**src/rtl/chime_sched.sv**
```systemverilog
// chime_sched: buzzer sequencer/arbiter for alarm ring, hourly chime and key click
//
// Ports:
//   clk_1k     1 kHz system clock, all state on rising edge
//   cr         asynchronous active-high reset
//   en         sounder enable; 0 forces IDLE and ignores requests
//   bcd_ht     hour tens (BCD, 24 h)
//   bcd_hu     hour units (BCD)
//   chime_req  one-cycle pulse at the top of the hour
//   alarm_req  level, high while the alarm matches or is latched
//   stop       one-cycle pulse that silences the running alarm
//   key_req    one-cycle pulse per key press
//   buzzer     tone output driving the pin
//   busy       high in any state other than IDLE
//   src        owner: 0 none, 1 key, 2 chime, 3 alarm
//
// Optional feature: define QUIET_HOURS_EN to drop chimes at 22, 23 and 00..06.
module chime_sched #(
    parameter int BEEP_MS       = 200,
    parameter int GAP_MS        = 300,
    parameter int AL_BEEP_MS    = 100,
    parameter int AL_PAUSE_MS   = 500,
    parameter int AL_TIMEOUT_MS = 60000,
    parameter int KEY_MS        = 30
) (
    input  logic       clk_1k,
    input  logic       cr,
    input  logic       en,
    input  logic [3:0] bcd_ht,
    input  logic [3:0] bcd_hu,
    input  logic       chime_req,
    input  logic       alarm_req,
    input  logic       stop,
    input  logic       key_req,
    output logic       buzzer,
    output logic       busy,
    output logic [1:0] src
);
    typedef enum logic [2:0] {IDLE, KEY_ON, CH_ON, CH_OFF, AL_ON, AL_OFF, AL_PAUSE} state_t;

    state_t      state, nxt;
    logic [15:0] cnt, ring;
    logic [3:0]  left, n;
    logic [1:0]  al_n;
    logic [4:0]  hour;
    logic        alarm_done, hour_ok, quiet, chime_ok, alarm_ok, in_ch, in_al, timeout, al_end;

    // Invalid tens digits are rejected by hour_ok, so truncation of hour is harmless.
    assign hour     = 5'(bcd_ht) * 5'd10 + 5'(bcd_hu);
    assign hour_ok  = (bcd_ht <= 4'd2) && (bcd_hu <= 4'd9) && (hour <= 5'd23);
    assign n        = (hour == 5'd0) ? 4'd12 : (hour > 5'd12) ? 4'(hour - 5'd12) : hour[3:0];
`ifdef QUIET_HOURS_EN
    assign quiet    = (hour >= 5'd22) || (hour <= 5'd6);
`else
    assign quiet    = 1'b0;
`endif
    assign chime_ok = chime_req && hour_ok && !quiet;
    assign alarm_ok = alarm_req && !alarm_done;
    assign in_ch    = (state == CH_ON) || (state == CH_OFF);
    assign in_al    = (state == AL_ON) || (state == AL_OFF) || (state == AL_PAUSE);
    // ring holds the number of alarm cycles so far including the current one
    assign timeout  = ring >= 16'(AL_TIMEOUT_MS);
    assign al_end   = !alarm_req || stop || timeout;

    always_ff @(posedge clk_1k or posedge cr) begin
        if (cr) state <= IDLE;
        else    state <= nxt;
    end

    always_comb begin
        nxt = state;
        if (!en) nxt = IDLE;
        else begin
            case (state)
                IDLE:     nxt = alarm_ok ? AL_ON : chime_ok ? CH_ON : key_req ? KEY_ON : IDLE;
                KEY_ON:   nxt = alarm_ok ? AL_ON : chime_ok ? CH_ON :
                                (cnt >= 16'(KEY_MS - 1)) ? IDLE : KEY_ON;
                CH_ON:    nxt = alarm_ok ? AL_ON : (cnt >= 16'(BEEP_MS - 1)) ?
                                ((left <= 4'd1) ? IDLE : CH_OFF) : CH_ON;
                CH_OFF:   nxt = alarm_ok ? AL_ON : (cnt >= 16'(GAP_MS - 1)) ? CH_ON : CH_OFF;
                AL_ON:    nxt = al_end ? IDLE : (cnt >= 16'(AL_BEEP_MS - 1)) ?
                                ((al_n == 2'd3) ? AL_PAUSE : AL_OFF) : AL_ON;
                AL_OFF:   nxt = al_end ? IDLE : (cnt >= 16'(AL_BEEP_MS - 1)) ? AL_ON : AL_OFF;
                AL_PAUSE: nxt = al_end ? IDLE : (cnt >= 16'(AL_PAUSE_MS - 1)) ? AL_ON : AL_PAUSE;
                default:  nxt = IDLE;
            endcase
        end
    end

    always_ff @(posedge clk_1k or posedge cr) begin
        if (cr) begin
            cnt        <= '0;
            ring       <= '0;
            left       <= '0;
            al_n       <= '0;
            alarm_done <= 1'b0;
        end else begin
            // cnt restarts on every state change, which also restarts the tone divider
            cnt        <= (nxt != state || nxt == IDLE) ? '0 : (cnt == 16'hFFFF) ? cnt : cnt + 16'd1;
            ring       <= (nxt == AL_ON && !in_al) ? 16'd1 : (!in_al || nxt == IDLE) ? '0 :
                          (ring == 16'hFFFF) ? ring : ring + 16'd1;
            left       <= (nxt == IDLE) ? '0 : (nxt == CH_ON && !in_ch) ? n :
                          (state == CH_ON && nxt == CH_OFF) ? left - 4'd1 : left;
            al_n       <= (!in_al || nxt == IDLE || nxt == AL_PAUSE) ? '0 :
                          (state == AL_ON && nxt == AL_OFF) ? al_n + 2'd1 : al_n;
            alarm_done <= !alarm_req ? 1'b0 : (in_al && en && (stop || timeout)) ? 1'b1 : alarm_done;
        end
    end

    always_comb begin
        busy   = state != IDLE;
        src    = (state == KEY_ON) ? 2'd1 : in_ch ? 2'd2 : in_al ? 2'd3 : 2'd0;
        // 500 Hz toggles each cycle from 1; 250 Hz is 1,1,0,0 for all but the last chime beep
        buzzer = (state == KEY_ON || state == AL_ON) ? ~cnt[0] :
                 (state == CH_ON) ? ((left == 4'd1) ? ~cnt[0] : ~cnt[1]) : 1'b0;
    end
endmodule

```
**config.mk**
```make
export PLATFORM = ihp-sg13g2
export DESIGN_NAME = chime_sched
export DESIGN_NICKNAME = d
export VERILOG_FILES = /design/src/rtl/chime_sched.sv
export SDC_FILE = /design/constraint.sdc
export NUM_CORES = 1
export LEC_CHECK = 0
export BUFFER_PORTS_ARGS = -buffer_cell sg13g2_buf_4
export CAP_MARGIN = 15
export CELL_PAD_IN_SITES_DETAIL_PLACEMENT = 2
export CELL_PAD_IN_SITES_GLOBAL_PLACEMENT = 2
export CORE_MARGIN = 20
export CORE_UTILIZATION = 25
export CTS_CLUSTER_DIAMETER = 150
export DETAILED_ROUTE_END_ITERATION = 12
export MAX_ROUTING_LAYER = Metal4
export PLACE_DENSITY_LB_ADDON = 0.1
export SLEW_MARGIN = 0
export SYNTH_ARGS = -nofsm -noshare
export SYNTH_HDL_FRONTEND = slang
export SYNTH_SLANG_ARGS = --single-unit
export TNS_END_PERCENT = 1
```
**constraint.sdc**
```tcl
create_clock -name clk_1k -period 1.4 [get_ports clk_1k]
set_input_delay 0 -clock clk_1k [delete_from_list [all_inputs] [get_ports clk_1k]]
set_output_delay 0 -clock clk_1k [all_outputs]
set_load 0.005 [all_outputs]
```
==> results of run 1 <==
## sequential cells by signal (all words and copies together), names as in the netlist
register,count
ring,16
cnt,9
left,4
state,3
al_n,2
alarm_done,1
## cells in the mapped netlist (all sizes together), types with 5 or more instances
master,count
o21ai,15
nand2b,5
and2,12
nand4,11
nand2,25
nand3,16
xor2,12
xnor2,19
nor2b,5
a21o,12
dfrbpq,35
a22oi,5
nor2,52
nand3b,5
a21oi,17
inv,18
or2,8
nor3,10
buf,11
## report_power, final
part,switching (mW),total (mW),internal [mW]
combinational,0.176,0.345,0.169
sequential,0.00896,1.38,1.37
clock,0.269,0.517,0.247
total,0.455,2.24,1.79
## metrics by stage
| stage | cells | hold slack [ns] | setup TNS (ns) | util |
|---|---|---|---|---|
| final | 456 | 0.01556 | -2.783 | 0.3377 |
| after global placement | 433 | 0.2479 | -4.197 | 0.3199 |
| after detailed placement | 433 | 0.2486 | -5.771 | 0.3199 |
| after CTS | 455 | 0.008152 | -3.073 | 0.3345 |
| after floorplan | 307 | 0.08654 | -0.3547 | - |
| after global routing | 456 | 0.005064 | -5.432 | 0.3377 |
## metal layers
layer   wire, µm  GRT usage  vias up  part of all wire
Metal5         0          -        -                 0
Metal3      4665    0.07920       20              0.43
Metal2      6171     0.1297     1122              0.56
Metal4       102          0        0            0.0093
Metal1         -          -     1369                 -
## worst max-delay path by stage
stage              end  slack [ns]  cells after the start  startpoint
4_1_cts         cnt[4]       -0.24                     11    ring[12]
2_1_floorplan  left[0]       -0.04                      9      cnt[0]
5_1_grt         cnt[4]       -0.38                     11    ring[10]
3_3_place_gp   left[2]       -0.29                     11    ring[12]
6_report       left[2]       -0.23                     10    ring[12]
3_5_place_dp    cnt[4]       -0.35                     11    ring[12]
## worst max-delay path, cell delays in order, from the launching register on
cell      delay, ns
dfrbpq_2       0.20
or2_1          0.08
nand4_1        0.16
a22oi_1        0.19
nor2_1         0.08
a221oi_1       0.26
buf_2          0.17
buf_1          0.10
nand3b_1       0.08
nand3_1        0.09
a21o_1         0.12
## logic make-up after synthesis
kind of cell           share of synthesized area
AO/OA/AOI/OAI                             0.1228
flip-flops                                0.3820
buffers and inverters                    0.07316
multiplexers                            0.004042
XOR/XNOR                                  0.1002
AND/OR/NAND/NOR                           0.3177
## final cells by class
cell class	instances	area (µm²)	area share
multi-input cells	243	2480	0.4283
flip-flops and latches	35	1724	0.2976
repair buffers	146	1325	0.2287
clock buffers	9	130.6	0.02256
inverters	18	105.2	0.01817
clock inverters	5	27.22	0.004699
## repair_timing
| action | in CTS | in global routing |
|---|---|---|
| resized for setup | 10 | 11 |
| pin swaps | 17 | 10 |
| endpoints found under the setup margin | 28 | 31 |
| gates cloned | 0 | 0 |
| setup buffers | 8 | 1 |
==> results_dict.tcl, run 1 <==
set metrics [dict create \
    root_buffer "buf_4" \
    clkTransAtPathRegs_ns 0.04 \
    min-delay-start "alarm_req" \
    coreArea_um2 17150 \
    grt_pass1_vias 2881 \
    slew_violations 0 \
    crit_fanout 4 \
    synth_top_area_frac 0.3820 \
    cts_buffers 9 \
    grt-ovfl-total 0 \
    synth_nets 322 \
    ir_drop_mv 5.866 \
    dpl_cell_area_um2 5487 \
    drc_errors 0 \
    pre_cts_ws_ns -0.3451 \
    fp.dieW_um 174.0 \
    io_pins 19 \
    netlist_instances 307 \
    post_drt_wl_per_cell_um 23.99 \
    worst-setup-path-type "register to register" \
    synth_top_cell_by_area "dfrbpq_1" \
    synth.cell_area_um2 4489 \
    antenna_found_initial 0 \
    required_ns 1.51 \
    power.density_nw_per_um2 386.9 \
    start_kind "register" \
    portBuffers 18 \
    ys_warn_count 1 \
    ant_nets 0 \
    timing.rr.end "left[2]" \
    r2r_cells 10 \
    final_area_um2 5792 \
    ys_types 35 \
    tightest_slew_ns 0.2515 \
    rsz0062_at_grt "yes" \
    fin_crit_sh 1.161 \
    whs_path_depth 3 \
    reg2reg_from "ring[12]" \
    antenna_cells 0 \
    routed_wl_um 10940 \
    nNetsFinal 468 \
    tap_cells 0 \
    power_leakage_nw 715.3 \
    drv_cap 0 \
    slew_headroom 0.8997 \
    crit_path_end_kind "register" \
    drv_fanout 0 \
    synthTopCellsByArea "dfrbpq_1 (38%), nor2_1 (6.8%), xnor2_1 (6.1%)" \
    hold_end "alarm_done" \
    setup_ws_ns -0.2254 \
    dp_hpwl_um 8963 \
    synthFlopType "dfrbpq_1" \
    setup_violations 15 \
    syn2layout_area_growth_pct 29.02 \
    ys_ff_latch 35 \
    viasPerCell 5.507 \
    synth_area_per_cell_um2 14.62 \
    power_mw 2.241 \
    gp_congestion 0.5875 \
    finalHoldViolCount 0 \
    drtIter0Drc 62 \
    grtUsageTotal 0.07053 \
    num_rows 34 \
    crit_arrival_ns 1.74 \
    mostFrequentLayoutCells "buf_1 (104), nor2_1 (41), dfrbpq_1 (30)" \
    period_minus_slack_ns 1.625 \
    grt_max_degree 9 \
    final_common_cell "buf_1" \
    fmax_mhz 615.2 \
    num_vias 2511 \
    fin_skew_ns 0.006801 \
    cts_tree "built" \
    seq_area_frac_synth 0.3820 \
    outcome "finished with violations" \
    design.die.area_um2 30270 \
    clkSinkCount 35 \
    r2r_slack_ns -0.23 \
    clockBufferDepth 2 \
    hold_buffers 0 \
    initial_core_util 0.2617 \
    violations "negative setup slack" \
    clock_latency_ns 0.23 \
    drt_first_pass_iters 4 \
    cts_htree_levels 3 \
    grt_pass1_wl_um 17940 \
    hold_path.class "input pin to register" \
    die_h_um 174.0 \
    drive_above_1_share 0.1689 \
    fillCellCount 1262 \
]
(Power assumes the default switching activity.)
==> run 2: changes to the inputs <==
clock period = 1.8 ns   (was 1.4 ns; I/O delays follow)
==> results_dict.tcl, run 2 (synthesis gave the netlist of run 1 again) <==
set metrics [dict create \
    root_buffer "buf_4" \
    swShare 0.1990 \
    pre_cts_ws_ns 0.01207 \
    fmax_mhz 605.8 \
    worst-setup-path-type "register to register" \
    drive_above_1_share 0.1475 \
    viasPerCell 5.978 \
    power_mw 1.699 \
    setup_ws_ns 0.1494 \
    cts_htree_levels 3 \
    fin_skew_ns 0.003686 \
    fin_setup_tns_ns 0 \
    die_h_um 174.0 \
    cts_tree "built" \
    gp_congestion 0.5928 \
    p_clk_frac 0.234 \
    power.density_nw_per_um2 339.2 \
    power.switching_mw 0.3382 \
    tightest_slew_ns 0.2726 \
    outcome "finished clean" \
    ir_drop_mv 4.639 \
    slew_violations 0 \
    dpl_cell_area_um2 4768 \
    final_util 0.2921 \
    power_leakage_nw 759.3 \
    fin_crit_sh 0.9170 \
    num_vias 2188 \
    mostFrequentLayoutCells "nor2_1 (42), buf_1 (32), dfrbpq_1 (31)" \
    holdWs_ns 0.08244 \
    crit_fanout 8 \
    drv_cap 0 \
    start_kind "register" \
    coreArea_um2 17150 \
    largestRegisters "ring (16), cnt (9), left (4)" \
    wl_metal4_um 36 \
    initial_core_util 0.2617 \
    crit_arrival_ns 1.76 \
    period_minus_slack_ns 1.651 \
    dp_hpwl_um 8002 \
    clockBufferDepth 2 \
    antenna_cells 0 \
    fp.dieW_um 174.0 \
    hold_path.class "input pin to register" \
    seqPwrFrac 0.633 \
    metal3_length_um 4641 \
    rsz0062_at_grt "yes" \
    nNetsFinal 378 \
    fin_cells 366 \
    largest_register "ring" \
    antenna_found_initial 0 \
    crit_path_end_kind "register" \
    grt-ovfl-total 0 \
    grt_pass1_wl_um 16350 \
    tap_cells 0 \
    power_frac_comb 0.133 \
    grt_pass1_vias 2507 \
    drt_first_pass_iters 4 \
    cts_buffers 9 \
    post_drt_wl_per_cell_um 27.39 \
    finalHoldViolCount 0 \
    setup_violations 0 \
    io_pins 19 \
    clock_latency_ns 0.23 \
    ant_nets 0 \
    portBuffers 18 \
    drc_errors 0 \
    design.die.area_um2 30270 \
    largest_register_ffs 16 \
    p_int_mw 1.360 \
    drtIter0Drc 71 \
    fillCellCount 1271 \
    drv_fanout 0 \
    grtUsageTotal 0.06564 \
    final_common_cell "nor2_1" \
    routed_wl_um 10030 \
    clkTransAtPathRegs_ns 0.04 \
    syn2layout_area_growth_pct 11.60 \
    slew_headroom 0.8913 \
    wl_metal2_um 5347 \
    num_rows 34 \
    required_ns 1.91 \
    grt_max_degree 9 \
    final_area_um2 5010 \
    clkSinkCount 35 \
    dp_cells 345 \
]
run 2: changes by cell type in the layout (fill, tap and decap cells not counted), moves of 2 or more:
cell,before,now
buf_1,104,32
buf_2,18,3
buf_8,3,1
nor4_1,1,3
nor4_2,3,1
run 2: metal layers:
| layer | track usage | up-vias | share of wire |
|---|---|---|---|
| Metal1 | - | 1180 | - |
| Metal2 | 0.1173 | 998 | 0.53 |
| Metal3 | 0.07625 | 10 | 0.46 |
| Metal4 | 0 | 0 | 0.0036 |
| Metal5 | - | - | 0 |
run 2: area by class of cell:
cell class | count | area (µm²) | area share
Multi-Input combinational cell | 243 | 2449 | 0.4890
Sequential cell | 35 | 1722 | 0.3437
Timing Repair Buffer | 56 | 575.2 | 0.1148
Clock buffer | 9 | 130.6 | 0.02608
Inverter | 18 | 105.2 | 0.02101
Clock inverter | 5 | 27.22 | 0.005433
run 2: final timing paths:
kind	cells past startpoint	end	startpoint	slack, ns
max	9	left[0]	cnt[8]	0.15
min	3	left[0]	bcd_hu[0]	0.08
max reg2reg	9	left[0]	cnt[8]	0.15
min reg2reg	2	al_n[1]	al_n[1]	0.33
max in group asynchronous	4	left[2]	cr	1.21
min in group asynchronous	2	ring[1]	cr	0.12
run 2: power by group through the flow:
stage	clock [mW]	combinational, mW	sequential [mW]
global placement	0	0.214	1.09
finish	0.397	0.226	1.08
floorplan	0	0.150	1.09
detailed placement	0	0.217	1.09
global route	0.459	0.252	1.08
CTS	0.422	0.221	1.07
run 2: worst max-delay path, cell delays in order (launching register included):
cell,delay (ns)
dfrbpq_2,0.23
nor4_1,0.17
a22oi_1,0.13
mux2_1,0.17
a221oi_1,0.27
buf_2,0.18
nor2_1,0.05
a221oi_1,0.09
buf_2,0.13
a21o_1,0.11
run 2: repair_timing:
action / in CTS / in global routing
pin swaps: 0 / 3
gates resized for setup: 0 / 8
setup endpoints to repair: 3 / 19
hold buffers: 1 / 0
setup buffers: 1 / 5
endpoints found under the hold margin: 1 / 0
==> run 3: changes to the inputs <==
CORE_UTILIZATION = 35   (was 25)
==> results_dict.tcl, run 3 (synthesis gave the netlist of run 1 again) <==
set metrics [dict create \
    syn2layout_area_growth_pct 10.11 \
    final_common_cell "nor2_1" \
    setup_violations 0 \
    initial_core_util 0.3630 \
    antenna_cells 0 \
    outcome "finished clean" \
    antenna_found_initial 0 \
    holdWs_ns 0.04129 \
    power_leakage_nw 465.4 \
    crit_slowest_cell "dfrbpq_2" \
    num_rows 29 \
    clock_latency_ns 0.23 \
    power.switching_mw 0.3221 \
    r2r_slack_ns 0.11 \
    required_ns 1.91 \
    cts_tree "built" \
    grt-ovfl-total 0 \
    root_buffer "buf_4" \
    seqPwrFrac 0.643 \
    drv_cap 0 \
    final_util 0.3997 \
    drt_first_pass_iters 4 \
    fp.dieW_um 153.3 \
    hold_path.class "input pin to register" \
    fin_crit_sh 0.9406 \
    grt_pass1_vias 2494 \
    cp_cell_sequence "nor4_1, a22oi_1, mux2_1, nand3b_1, a21o_1, o21ai_1, nand4_1, buf_8, buf_1, nor2_2" \
    swShare 0.1923 \
    p_int_mw 1.352 \
    largest_register "ring" \
    start_kind "register" \
    tap_cells 0 \
    path_buf_inv 2 \
    io_pins 19 \
    largestRegisters "ring (16), cnt (9), left (4)" \
    drive_above_1_share 0.1425 \
    coreArea_um2 12370 \
    dp_hpwl_um 7491 \
    grtUsageTotal 0.07883 \
    fin_skew_ns 0.007567 \
    gp_congestion 0.5724 \
    crit_path_end_kind "register" \
    routed_wl_um 9187 \
    mostFrequentLayoutCells "nor2_1 (42), dfrbpq_1 (33), buf_4 (27)" \
    portBuffers 18 \
    clockBufferDepth 2 \
    slew_violations 0 \
    clkSinkCount 35 \
    drc_errors 0 \
    ir_drop_mv 5.807 \
    power_frac_comb 0.127 \
    fillCellCount 887 \
    cts_htree_levels 3 \
    largest_register_ffs 16 \
    ant_nets 0 \
    die_h_um 153.3 \
    grt_pass1_wl_um 15210 \
    slew_headroom 0.9014 \
    tightest_slew_ns 0.2472 \
    drtIter0Drc 45 \
    cts_buffers 9 \
    crit_fanout 8 \
    fmax_mhz 590.6 \
    cpLargestDelayFamily "simple AND/OR/NAND/NOR gates" \
    drv_fanout 0 \
    num_vias 2143 \
    rsz0062_at_grt "yes" \
    power.density_nw_per_um2 338.9 \
    clkTransAtPathRegs_ns 0.04 \
    finalHoldViolCount 0 \
    crit_arrival_ns 1.80 \
    period_minus_slack_ns 1.693 \
    post_drt_wl_per_cell_um 25.66 \
    p_clk_frac 0.230 \
    grt_max_degree 9 \
    worst-setup-path-type "register to register" \
    nNetsFinal 370 \
    viasPerCell 5.986 \
    critPathMaxStageDelay_ns 0.22 \
    design.die.area_um2 23490 \
]
run 3: changes by cell type in the layout (fill, tap and decap cells not counted), sizes merged:
cell / change
buf: -8
run 3: layout make-up:
| class | instances | area, µm² | area share |
|---|---|---|---|
| sequential | 35 | 1718 | 0.3477 |
| inverter | 18 | 105.2 | 0.02129 |
| clock buffer | 9 | 130.6 | 0.02643 |
| clock inverter | 5 | 27.22 | 0.005507 |
| timing repair buffer | 48 | 511.7 | 0.1035 |
| multi-input combinational | 243 | 2449 | 0.4956 |
run 3: timing repair:
item                       4_1_cts  5_1_grt
resized for setup                0        4
setup buffers                    0        2
setup endpoints to repair        0        6
hold buffers                     1        0
hold endpoints to repair         1        0
run 3: per-layer routing:
metal	routed length (µm)	vias to the layer above	GRT usage
Metal3	3666	12	0.08148
Metal2	5453	966	0.1542
Metal1	-	1165	-
Metal5	0	-	-
Metal4	68	0	0
run 3: power groups by stage:
stage / Clock [mW] / Sequential (mW) / Combinational, mW
after floorplan: 0 / 1.09 / 0.150
after global placement: 0 / 1.09 / 0.208
after detailed placement: 0 / 1.09 / 0.212
after CTS: 0.400 / 1.08 / 0.214
after global routing: 0.433 / 1.08 / 0.237
final: 0.386 / 1.08 / 0.212
run 3: tightest hold or removal path: stages:
cell and delay (ns):
buf_4 0.06, a21o_1 0.10, a21o_1 0.07
run 3: final timing paths:
check | depth (start not counted) | startpoint | to
max | 10 | cnt[8] | cnt[1]
min | 3 | bcd_hu[0] | left[0]
max reg2reg | 10 | cnt[8] | cnt[1]
min reg2reg | 1 | left[3] | left[3]
max in group asynchronous | 4 | cr | ring[7]
min in group asynchronous | 2 | cr | cnt[7]
run 3: stage by stage:
stage | instances | total power, mW | instance area, µm² | setup WS (ns) | setup TNS [ns]
6_report | 358 | 1.675 | 4942 | 0.1069 | 0
5_1_grt | 358 | 1.748 | 4942 | -0.03896 | -0.06859
4_1_cts | 356 | 1.690 | 4917 | 0.05936 | 0
3_5_place_dp | 341 | 1.301 | 4743 | 0.07564 | 0
3_3_place_gp | 341 | 1.297 | 4743 | 0.1104 | 0
2_1_floorplan | 307 | 1.236 | 4489 | 0.2948 | 0
